**src/rtl/td4_program_memory.sv**
```systemverilog
// TD4 instruction-fetch stage: 16-byte flop program store, pin-driven loader and
// the exec_mode strobe generator (manual step button or programmable divider).
module td4_program_memory #(
    parameter int DIV_W = 8
) (
    input  logic             clk,
    input  logic             rst_n,
    input  logic             load_mode,
    input  logic             load_strobe,
    input  logic [7:0]       load_data,
    input  logic             step_btn,
    input  logic [DIV_W-1:0] step_div,
    input  logic [3:0]       pc,
    output logic [3:0]       opcode,
    output logic [3:0]       immediate,
    output logic             exec_mode,
    output logic [3:0]       load_addr,
    output logic             running
);

    typedef enum logic {
        ST_LOAD = 1'b0,
        ST_RUN  = 1'b1
    } state_t;

    state_t           state;
    state_t           state_nxt;

    logic             mode_p1;
    logic             mode_p2;
    logic             strobe_p1;
    logic             strobe_p2;
    logic             strobe_p3;
    logic             step_p1;
    logic             step_p2;
    logic             step_p3;

    logic             mode_sync;
    logic             strobe_edge;
    logic             step_edge;

    logic             wr_en;
    logic             run_active;
    logic             leave_run;

    logic [DIV_W-1:0] div_cnt;
    logic [DIV_W-1:0] div_cnt_nxt;
    logic             exec_nxt;

    logic [7:0]       mem [16];
    logic [7:0]       rd_byte;

    // Pin synchronisers: p1 -> p2 is the metastability pair, p3 is the edge history
    always_ff @(posedge clk or negedge rst_n) begin
        if (!rst_n) begin
            mode_p1   <= 1'b0;
            mode_p2   <= 1'b0;
            strobe_p1 <= 1'b0;
            strobe_p2 <= 1'b0;
            strobe_p3 <= 1'b0;
            step_p1   <= 1'b0;
            step_p2   <= 1'b0;
            step_p3   <= 1'b0;
        end else begin
            mode_p1   <= load_mode;
            mode_p2   <= mode_p1;
            strobe_p1 <= load_strobe;
            strobe_p2 <= strobe_p1;
            strobe_p3 <= strobe_p2;
            step_p1   <= step_btn;
            step_p2   <= step_p1;
            step_p3   <= step_p2;
        end
    end

    assign mode_sync   = mode_p2;
    assign strobe_edge = strobe_p2 & ~strobe_p3;
    assign step_edge   = step_p2 & ~step_p3;

    always_ff @(posedge clk or negedge rst_n) begin
        if (!rst_n) begin
            state <= ST_LOAD;
        end else begin
            state <= state_nxt;
        end
    end

    always_comb begin
        state_nxt = state;
        case (state)
            ST_LOAD: if (!mode_sync) state_nxt = ST_RUN;
            ST_RUN:  if (mode_sync)  state_nxt = ST_LOAD;
            default: state_nxt = ST_LOAD;
        endcase
    end

    // A strobe edge in the LOAD->RUN cycle is still written; RUN ignores strobes
    always_comb begin
        running    = 1'b0;
        wr_en      = 1'b0;
        run_active = 1'b0;
        leave_run  = 1'b0;
        case (state)
            ST_LOAD: begin
                wr_en = strobe_edge;
            end
            ST_RUN: begin
                running    = 1'b1;
                run_active = ~mode_sync;
                leave_run  = mode_sync;
            end
            default: begin
                running = 1'b0;
            end
        endcase
    end

    // Step source: button edge when step_div is 0, otherwise an N+1 cycle divider
    always_comb begin
        div_cnt_nxt = '0;
        exec_nxt    = 1'b0;
        if (run_active) begin
            if (step_div == '0) begin
                exec_nxt = step_edge;
            end else if (div_cnt == step_div) begin
                exec_nxt = 1'b1;
            end else if (div_cnt > step_div) begin
                div_cnt_nxt = '0;
            end else begin
                div_cnt_nxt = div_cnt + 1'b1;
            end
        end
    end

    always_ff @(posedge clk or negedge rst_n) begin
        if (!rst_n) begin
            div_cnt   <= '0;
            exec_mode <= 1'b0;
        end else begin
            div_cnt   <= div_cnt_nxt;
            exec_mode <= exec_nxt;
        end
    end

    always_ff @(posedge clk or negedge rst_n) begin
        if (!rst_n) begin
            load_addr <= '0;
        end else if (wr_en) begin
            load_addr <= load_addr + 4'd1;
        end else if (leave_run) begin
            load_addr <= '0;
        end
    end

    // Program store is cleared by reset so an aborted load never leaves stale code
    always_ff @(posedge clk or negedge rst_n) begin
        if (!rst_n) begin
            for (int i = 0; i < 16; i++) begin
                mem[i] <= 8'h00;
            end
        end else if (wr_en) begin
            mem[load_addr] <= load_data;
        end
    end

    assign rd_byte   = mem[pc];
    assign opcode    = rd_byte[7:4];
    assign immediate = rd_byte[3:0];

endmodule

```
**config.mk**
```make
export PLATFORM = asap7
export DESIGN_NAME = td4_program_memory
export DESIGN_NICKNAME = d
export VERILOG_FILES = /design/src/rtl/td4_program_memory.sv
export SDC_FILE = /design/constraint.sdc
export NUM_CORES = 1
export LEC_CHECK = 0
export BUFFER_PORTS_ARGS = -buffer_cell BUFx2_ASAP7_75t_R
export CAP_MARGIN = 15
export CORE_MARGIN = 2
export CORE_UTILIZATION = 45
export CORNER = BC
export DETAILED_ROUTE_END_ITERATION = 10
export SETUP_SLACK_MARGIN = 15.0
export SYNTH_ARGS = -nofsm -noshare
export SYNTH_HDL_FRONTEND = slang
export SYNTH_SLANG_ARGS = --single-unit
```
**constraint.sdc**
```tcl
# times in ps, capacitances in fF
create_clock -name clk -period 530 [get_ports clk]
set_input_delay 26.5 -clock clk [delete_from_list [all_inputs] [get_ports clk]]
set_output_delay 26.5 -clock clk [all_outputs]
set_load 10 [all_outputs]
```
# == After elaboration in Yosys (flattened, before gate mapping) ==
# Cells that the tools add are included.
# W data, S select, Z words.
# classes
n_addsub,2
mul,0
div_mod_pow,0
order_cmp,4
eq_ne,1
n_shift,0
muxes,20
n_bitwise,7
n_reduce_logical,3
# op_table
op,n
$bwmux W128,1
$mux W8,7
$bmux W8 S4,1
$demux W8 S4,1
$ge A5 B5 Y1 const B,2
$not A4 Y5,2
$add A8 B1 Y8 const B,1
$eq A8 B8 Y1,1
$gt A8 B8 Y1,1
$logic_not A8 Y1,1
$mux W1,8
$mux W4,2
$lt A5 B1 Y1 const B,1
$add A4 B1 Y4 const B,1
$not A1 Y1,3
$and A1 B1 Y1,2
$reduce_bool A2 Y1,1
$logic_and A1 B1 Y1,1
# word_totals
reg_bits,150
latchBits,0
ram_bits,0
romBits,0
input_bits,25
out_inout_bits,14
elab_cells,65
memories,0

# == Logic depth before layout (Yosys ltp) ==
# Gate-level depths: netlist of the first run.
# logic_depth
word_depth,6
depth_mapped,8

# == Least setup slack after synthesis of the first run ==
# Ideal clock, no wire load.
# synth_path
kind,register to register
from,reg load_addr[2]
to,reg mem[125] (netlist name)
arrival_time_ps,207.3
required_ps,515.3
path_slack_ps,308.0
stages_incl_launch_ff,7
synth_period_minus_slack_ps,222.0
cell_sequence,DFFASRHQNx1 INVx1 OR5x1 BUFx2 BUFx2 NAND2x1 OA21x2
# synth_between
elab_chain_len,6
elab_cells_between_ends,7
# synth_lines
item,line,rtl
start: declaration,17,"output logic [3:0] load_addr,"
start signal: assignment,149,load_addr <= load_addr + 4'd1;
$not A4 Y5 (implied by the code) (*),162,mem[load_addr] <= load_data;
$ge A5 B5 Y1 (implied by the code) / $lt A5 B1 Y1 (equally long branches),162,
$logic_and A1 B1 Y1 (implied by the code),162,
$mux W8 (implied by the code),162,
$demux W8 S4 (*),162,
$bwmux W128 (*),162,
end signal: indexed assignment,162,
end: declaration,50,logic [7:0] mem [16];
# Every way passes the cells marked *; elsewhere a longest branch is shown, timed or not.
# A chain may end at the register's enable or synchronous reset.

# == Worst setup path after layout of the first run ==
# layout_path
from,in pc[0]
to,out immediate[2]
# layout_between
elab_chain_len,4
# layout_lines
item,line,rtl
start: declaration,13,"input logic [3:0] pc,"
$not A4 Y5 (implied by the code),166,assign rd_byte = mem[pc];
$bmux W8 S4,166,
$mux W8 (implied by the code) (2 in series),166,
end: declaration,15,"output logic [3:0] immediate,"
# No other way between the ends. The select of a mux whose other input is x is not followed.

==> results of run 1 <==
==> cells in the final DEF, fill, tap and decap left out, types with 4 or more instances in the layout <==
master and n:
AND2x2 7, AND2x4 5, AND3x1 13, AO21x1 104, BUFx10 16, BUFx2 64, BUFx3 4, DFFASRHQNx1 150
INVx1 70, INVx5 4, NAND2x1 116, NOR2x1 82, OA211x2 58, OA21x2 65, OAI21x1 10, OR2x2 15
OR3x1 21, OR4x1 4, OR5x1 5, TIEHIx1 150, XNOR2x2 4, XOR2x2 4
==> worst max path at each step <==
stage	start	end	slack (ps)	depth (start not counted)
after floorplan	load_addr[2]$_DFFE_PN0P_	mem[125]$_DFFE_PN0P_	308	6
after global placement	pc[1]	opcode[3]	277	8
after detailed placement	pc[0]	opcode[3]	275	8
after CTS	mem[19]$_DFFE_PN0P_	immediate[3]	274	6
after global routing	pc[0]	opcode[3]	263	8
final	pc[0]	immediate[2]	261	7
==> stage by stage <==
stage | std cells | setup WS, ps | area [um2]
after global routing | 1121 | 263 | 132
after CTS | 1119 | 274 | 131
after floorplan | 964 | 308 | 123
after detailed placement | 1065 | 275 | 125
final | 1121 | 261 | 132
after global placement | 1065 | 277 | 125
==> worst max-delay path: stages <==
cell and delay (ps):
BUFx2 28, BUFx6f 29, OA211x2 44, OR3x1 23, AND3x1 13, AO21x1 15
BUFx2 24
==> per-layer routing <==
| layer | routed length (um) | GRT usage [%] | up-vias |
|---|---|---|---|
| M4 | 169 | 1.94 | 43 |
| M6 | 0 | 0 | 0 |
| M1 | - | - | 2893 |
| M2 | 1010 | 17.7 | 4482 |
| M3 | 1190 | 14.3 | 345 |
| M5 | 45 | 1.42 | 0 |
| M7 | 0 | 0 | - |
==> cell families (layout without fill, tap and decap cells) <==
family	after synthesis	count (layout)
AOI/OAI and AO/OA	240	240
xor gates and xnor gates	10	10
buffers and inverters	134	173
other	1	150
and+or+nand+nor	277	277
adders and majority gates	3	3
DFF	150	150
==> synth_stat cells (all sizes together), types with 2 or more instances <==
| library cell | count |
|---|---|
| OR2 | 15 |
| AND2 | 12 |
| DFFASRHQN | 150 |
| NAND2 | 116 |
| XOR2 | 4 |
| XNOR2 | 6 |
| AND5 | 3 |
| AND3 | 16 |
| AOI21 | 2 |
| NOR2 | 82 |
| INV | 74 |
| OR5 | 5 |
| MAJ | 3 |
| OR4 | 5 |
| AO21 | 104 |
| OA21 | 65 |
| OAI21 | 10 |
| OR3 | 21 |
| BUF | 60 |
| OA211 | 58 |
==> cell type report <==
class / count / area [um2]
sequential: 150 / 56.9
tap: 118 / 3.44
tie: 150 / 6.56
clock buffer: 23 / 4.23
fill: 1356 / 124
multi-input combinational: 530 / 51.2
clock inverter: 9 / 0.816
timing repair buffer: 67 / 5.09
inverter: 74 / 3.31
==> power groups by stage <==
stage | clock [uW] | sequential [uW] | combinational, uW
after floorplan | 0 | 343 | 148
after global placement | 0 | 349 | 173
after detailed placement | 0 | 349 | 174
after CTS | 411 | 343 | 178
after global routing | 424 | 345 | 187
final | 406 | 343 | 179
==> flow_metrics.env, run 1 <==
export IMPL_status="complete, no violations"
export IMPL_track_usage_pct=7.23
export IMPL_r2r_end="mem[70]$_DFFE_PN0P_"
export IMPL_ys_flop_type="DFFASRHQNx1"
export IMPL_start_util_pct=45.7
export IMPL_worst_pin_slew_ps=222
export IMPL_synth_compound_area_share_pct=20.6
export IMPL_die_x_um=20.1
export IMPL_num_rows=59
export IMPL_tns_ps=0
export IMPL_slew_violations=0
export IMPL_rsz0062_at_grt="false"
export IMPL_hp_start="step_btn"
export IMPL_finalSetupViolations=0
export IMPL_nNetsFinal=1015
export IMPL_h_tree_depth=4
export IMPL_finalCritPeriodShare_pct=50.7
export IMPL_place_gp_congestion=0.542
export IMPL_vdd_drop_max_mv=3.52
export IMPL_async_reset_ff_share_pct=100
export IMPL_p_total_uw=928
export IMPL_core_area_um2=255
export IMPL_grt_ovfl_total=0
export IMPL_clkLatencyLatePin_ps=64
export IMPL_largest_reg_flops=128
export IMPL_combPwrFrac_pct=19.3
export IMPL_cts_setup_buffers=0
export IMPL_switching_share_pct=32.4
export IMPL_criticalPathCategory="primary input to output pin"
export IMPL_area_delta_synth_final_pct=12.7
export IMPL_holdWs_ps=7.87
export IMPL_antenna_left=0
export IMPL_postSynthCellCount=815
export IMPL_grt_start_max_net_pins=122
export IMPL_drv_cap=0
export IMPL_reg_largest_list="mem (128), div_cnt (8), load_addr (4)"
export IMPL_yosys_area_share_simple_pct=21.5
export IMPL_synth_top_area_share_pct=48.7
export IMPL_hp_class="primary input to flip-flop"
export IMPL_worstPathArrival_ps=242
export IMPL_synth_area_leaders="DFFASRHQNx1, NAND2x1, AO21x1"
export IMPL_drt_pass1_iter_count=3
export IMPL_switchingPower_uw=301
export IMPL_clk_pin_slew_ps=13
export IMPL_yosys_warnings=1
export IMPL_yosysSeqAreaShare_pct=48.7
export IMPL_portBuffers=38
export IMPL_ys_ff_latch=150
export IMPL_worstSetupEndpointType="output pin"
export IMPL_worstPathRequired_ps=503
export IMPL_p_clk_share_pct=43.7
export IMPL_reg2reg_from="load_addr[0]$_DFFE_PN0P_"
export IMPL_yosysTopAreaCell="DFFASRHQNx1"
export IMPL_cp_start_kind="primary input"
export IMPL_hold_violations=0
export IMPL_wl_um=2420
export IMPL_synth_comb_area_leader="simple AND/OR/NAND/NOR gates"
export IMPL_cp_max_fo=50
export IMPL_p_seq_share_pct=37.0
export IMPL_post_route_util_pct=51.5
export IMPL_internal_power_uw=626
export IMPL_p_leak_uw=0.0650
export IMPL_top_register="mem"
export IMPL_cts_buffer_depth=2
export IMPL_wl_per_cell_um=2.15
export IMPL_drive_gt1_share_pct=26.9
export IMPL_drtIter0Drc=334
export IMPL_num_vias=7763
export IMPL_drc=0
export IMPL_synthXorXnorAreaFrac_pct=1.40
export IMPL_finClkSkew_ps=5.21
export IMPL_hold_end="step_p1$_DFF_PN0_"
export IMPL_synth_area_per_cell_um2=0.143
export IMPL_reg2regPathDepth=5
export IMPL_viasPerCell=6.93
export IMPL_root_buffer="BUFx4"
export IMPL_pin_count=39
export IMPL_dp_hpwl_um=1590
export IMPL_slew_headroom_pct=30.6
export IMPL_cts_buffers=17
export IMPL_p_per_area_nw_per_um2=7050
export IMPL_die_y_um=20.1
export IMPL_diodes=0
export IMPL_cts_sinks=150
export IMPL_grt_pass1_wl_um=3770
export IMPL_max_freq_mhz=3720
export IMPL_finalCriticalPeriod_ps=269
export IMPL_yosys_area_share_adder_pct=0.337
export IMPL_cts_resized=0
export IMPL_cts_tree="built"
export IMPL_synth_cell_types=35
export IMPL_die_area_um2=404
export IMPL_hold_path_depth=5
export IMPL_netlist_area_um2=117
export IMPL_grt_pass1_vias=6847
export IMPL_postCtsHoldBufs=22
export IMPL_r2r_setup_slack_ps=277
Note: power is estimated with default switching activity, not from simulation.
==> inputs of run 2 (changes only) <==
==> constraint.sdc (replaced) <==
# times in ps, capacitances in fF
create_clock -name clk -period 267 [get_ports clk]
set_input_delay 13.35 -clock clk [delete_from_list [all_inputs] [get_ports clk]]
set_output_delay 13.35 -clock clk [all_outputs]
set_load 10 [all_outputs]
==> flow_metrics.env, run 2 (synthesis gave the netlist of run 1 again) <==
export IMPL_status="complete, no violations"
export IMPL_layout_common_cells="DFFASRHQNx1, TIEHIx1, NAND2x1, AO21x1, BUFx2"
export IMPL_finalSetupViolations=0
export IMPL_cp_start_kind="flip-flop"
export IMPL_cts_buffer_depth=2
export IMPL_slew_headroom_pct=51.9
export IMPL_pin_count=39
export IMPL_slew_violations=0
export IMPL_cp_slowest_cell="DFFASRHQNx1"
export IMPL_worstSetupEndpointType="output pin"
export IMPL_finalCritPeriodShare_pct=89.8
export IMPL_die_area_um2=404
export IMPL_core_area_um2=255
export IMPL_wl_per_cell_um=2.18
export IMPL_wl_um=2500
export IMPL_place_gp_congestion=0.536
export IMPL_drc=0
export IMPL_hold_violations=0
export IMPL_worstPathRequired_ps=254
export IMPL_viasPerCell=6.90
export IMPL_dp_hpwl_um=1640
export IMPL_hp_start="load_data[4]"
export IMPL_top_register="mem"
export IMPL_wl_m4_um=198
export IMPL_finClkSkew_ps=4.67
export IMPL_cp_max_fo=2
export IMPL_rsz0062_at_grt="false"
export IMPL_cts_sinks=150
export IMPL_cpPeakStageDelay_ps=50
export IMPL_cp_startpoint="mem[22]$_DFFE_PN0P_"
export IMPL_area_delta_synth_final_pct=14.6
export IMPL_worstPathArrival_ps=226
export IMPL_dp_cells=1076
export IMPL_worst_pin_slew_ps=154
export IMPL_max_freq_mhz=4170
export IMPL_grt_pass1_wl_um=3850
export IMPL_m3_length_um=1250
export IMPL_crit_top_cell="AO21x1"
export IMPL_largest_reg_flops=128
export IMPL_p_per_area_nw_per_um2=13700
export IMPL_cts_setup_buffers=0
export IMPL_worst_path_dominant_cell_family="compound AO/OA/AOI/OAI gates"
export IMPL_cts_buffers=17
export IMPL_vdd_drop_max_mv=6.16
export IMPL_wl_m2_um=1010
export IMPL_hp_class="primary input to flip-flop"
export IMPL_topRoutingLayerUsed="M5"
export IMPL_grt_pass1_vias=6873
export IMPL_start_util_pct=45.7
export IMPL_track_usage_pct=7.40
export IMPL_antenna_left=0
export IMPL_drive_gt1_share_pct=29.0
export IMPL_finalCriticalPeriod_ps=240
export IMPL_nNetsFinal=1045
export IMPL_die_x_um=20.1
export IMPL_tns_ps=0
export IMPL_final_cells=1151
export IMPL_grt_ovfl_total=0
export IMPL_clk_pin_slew_ps=12
export IMPL_diodes=0
export IMPL_root_buffer="BUFx4"
export IMPL_num_vias=7943
export IMPL_reg2reg_from="state$_DFF_PN0_"
export IMPL_drtIter0Drc=181
export IMPL_h_tree_depth=4
export IMPL_critPathBufInv=1
export IMPL_drt_pass1_iter_count=4
export IMPL_reg_largest_list="mem (128), div_cnt (8), load_addr (4)"
export IMPL_die_y_um=20.1
export IMPL_worstPathCellList="NAND2x1 > OA211x2 > OA21x2 > AO21x1 > AO21x1 > BUFx2"
export IMPL_grt_start_max_net_pins=49
export IMPL_portBuffers=38
export IMPL_cts_tree="built"
export IMPL_num_rows=59
export IMPL_drv_cap=0
export IMPL_p_leak_uw=0.0667
export IMPL_clkLatencyLatePin_ps=63
export IMPL_criticalPathCategory="flip-flop to output pin"
[run 2: changes by cell type in the layout (fill, tap and decap cells not counted)]
cell    delta
BUFx3     +10
BUFx2     +20
INVx5      -1
INVx4      +2
BUFx12     -1
BUFx6f     +1
INVx3      -1
[run 2: layer usage]
layer / track usage, % / vias up
M2: 18.0 / 4562
M7: 0 / -
M3: 14.9 / 388
M6: 0 / 0
M5: 1.40 / 0
M4: 1.74 / 39
M1: - / 2954
[run 2: through the flow]
step                      setup slack, ps  area [um2]  hold slack, ps  util, %  power, uW
after global placement               44.7         126            14.5     49.2       1040
after global routing                 20.6         134           0.285     52.4       1880
after CTS                            27.0         134           0.449     52.3       1840
after floorplan                      45.0         123           -3.55        -        975
after detailed placement             44.6         126            14.5     49.2       1040
final                                27.3         134            1.04     52.4       1830
[run 2: repair_timing]
action                                 in CTS  in global routing
resized for setup                           0                  0
endpoints found under the hold margin     253                  1
hold buffers                               42                  1
[run 2: cell type report]
| type | count | area [um2] |
|---|---|---|
| clock buffers | 23 | 4.07 |
| flip-flops and latches | 150 | 56.9 |
| clock inverters | 9 | 0.816 |
| repair buffers | 97 | 7.49 |
| inverters | 74 | 3.31 |
| tie cells | 150 | 6.56 |
| multi-input cells | 530 | 51.2 |
| well taps | 118 | 3.44 |
| fillers | 1445 | 122 |
[run 2: power by group]
group	leakage (uW)	switching (uW)	internal, uW
clock network	0.00438	349	435
registers	0.0156	54.9	623
logic	0.0468	193	172
[run 2: final timing paths]
kind                            slack (ps)                   to  depth (start not counted)
worst max-delay path                    27            opcode[2]                          6
worst min-delay path                     1  mem[20]$_DFFE_PN0P_                          3
worst max register to register          40   mem[8]$_DFFE_PN0P_                          5
worst min register to register          31  strobe_p2$_DFF_PN0_                          1
max in group asynchronous              173  strobe_p2$_DFF_PN0_                          7
min in group asynchronous                3  mem[34]$_DFFE_PN0P_                          5
[run 2: worst min-delay path, cell delays in order]
cell	delay [ps]
BUFx2	10
BUFx2	28
AO21x1	23
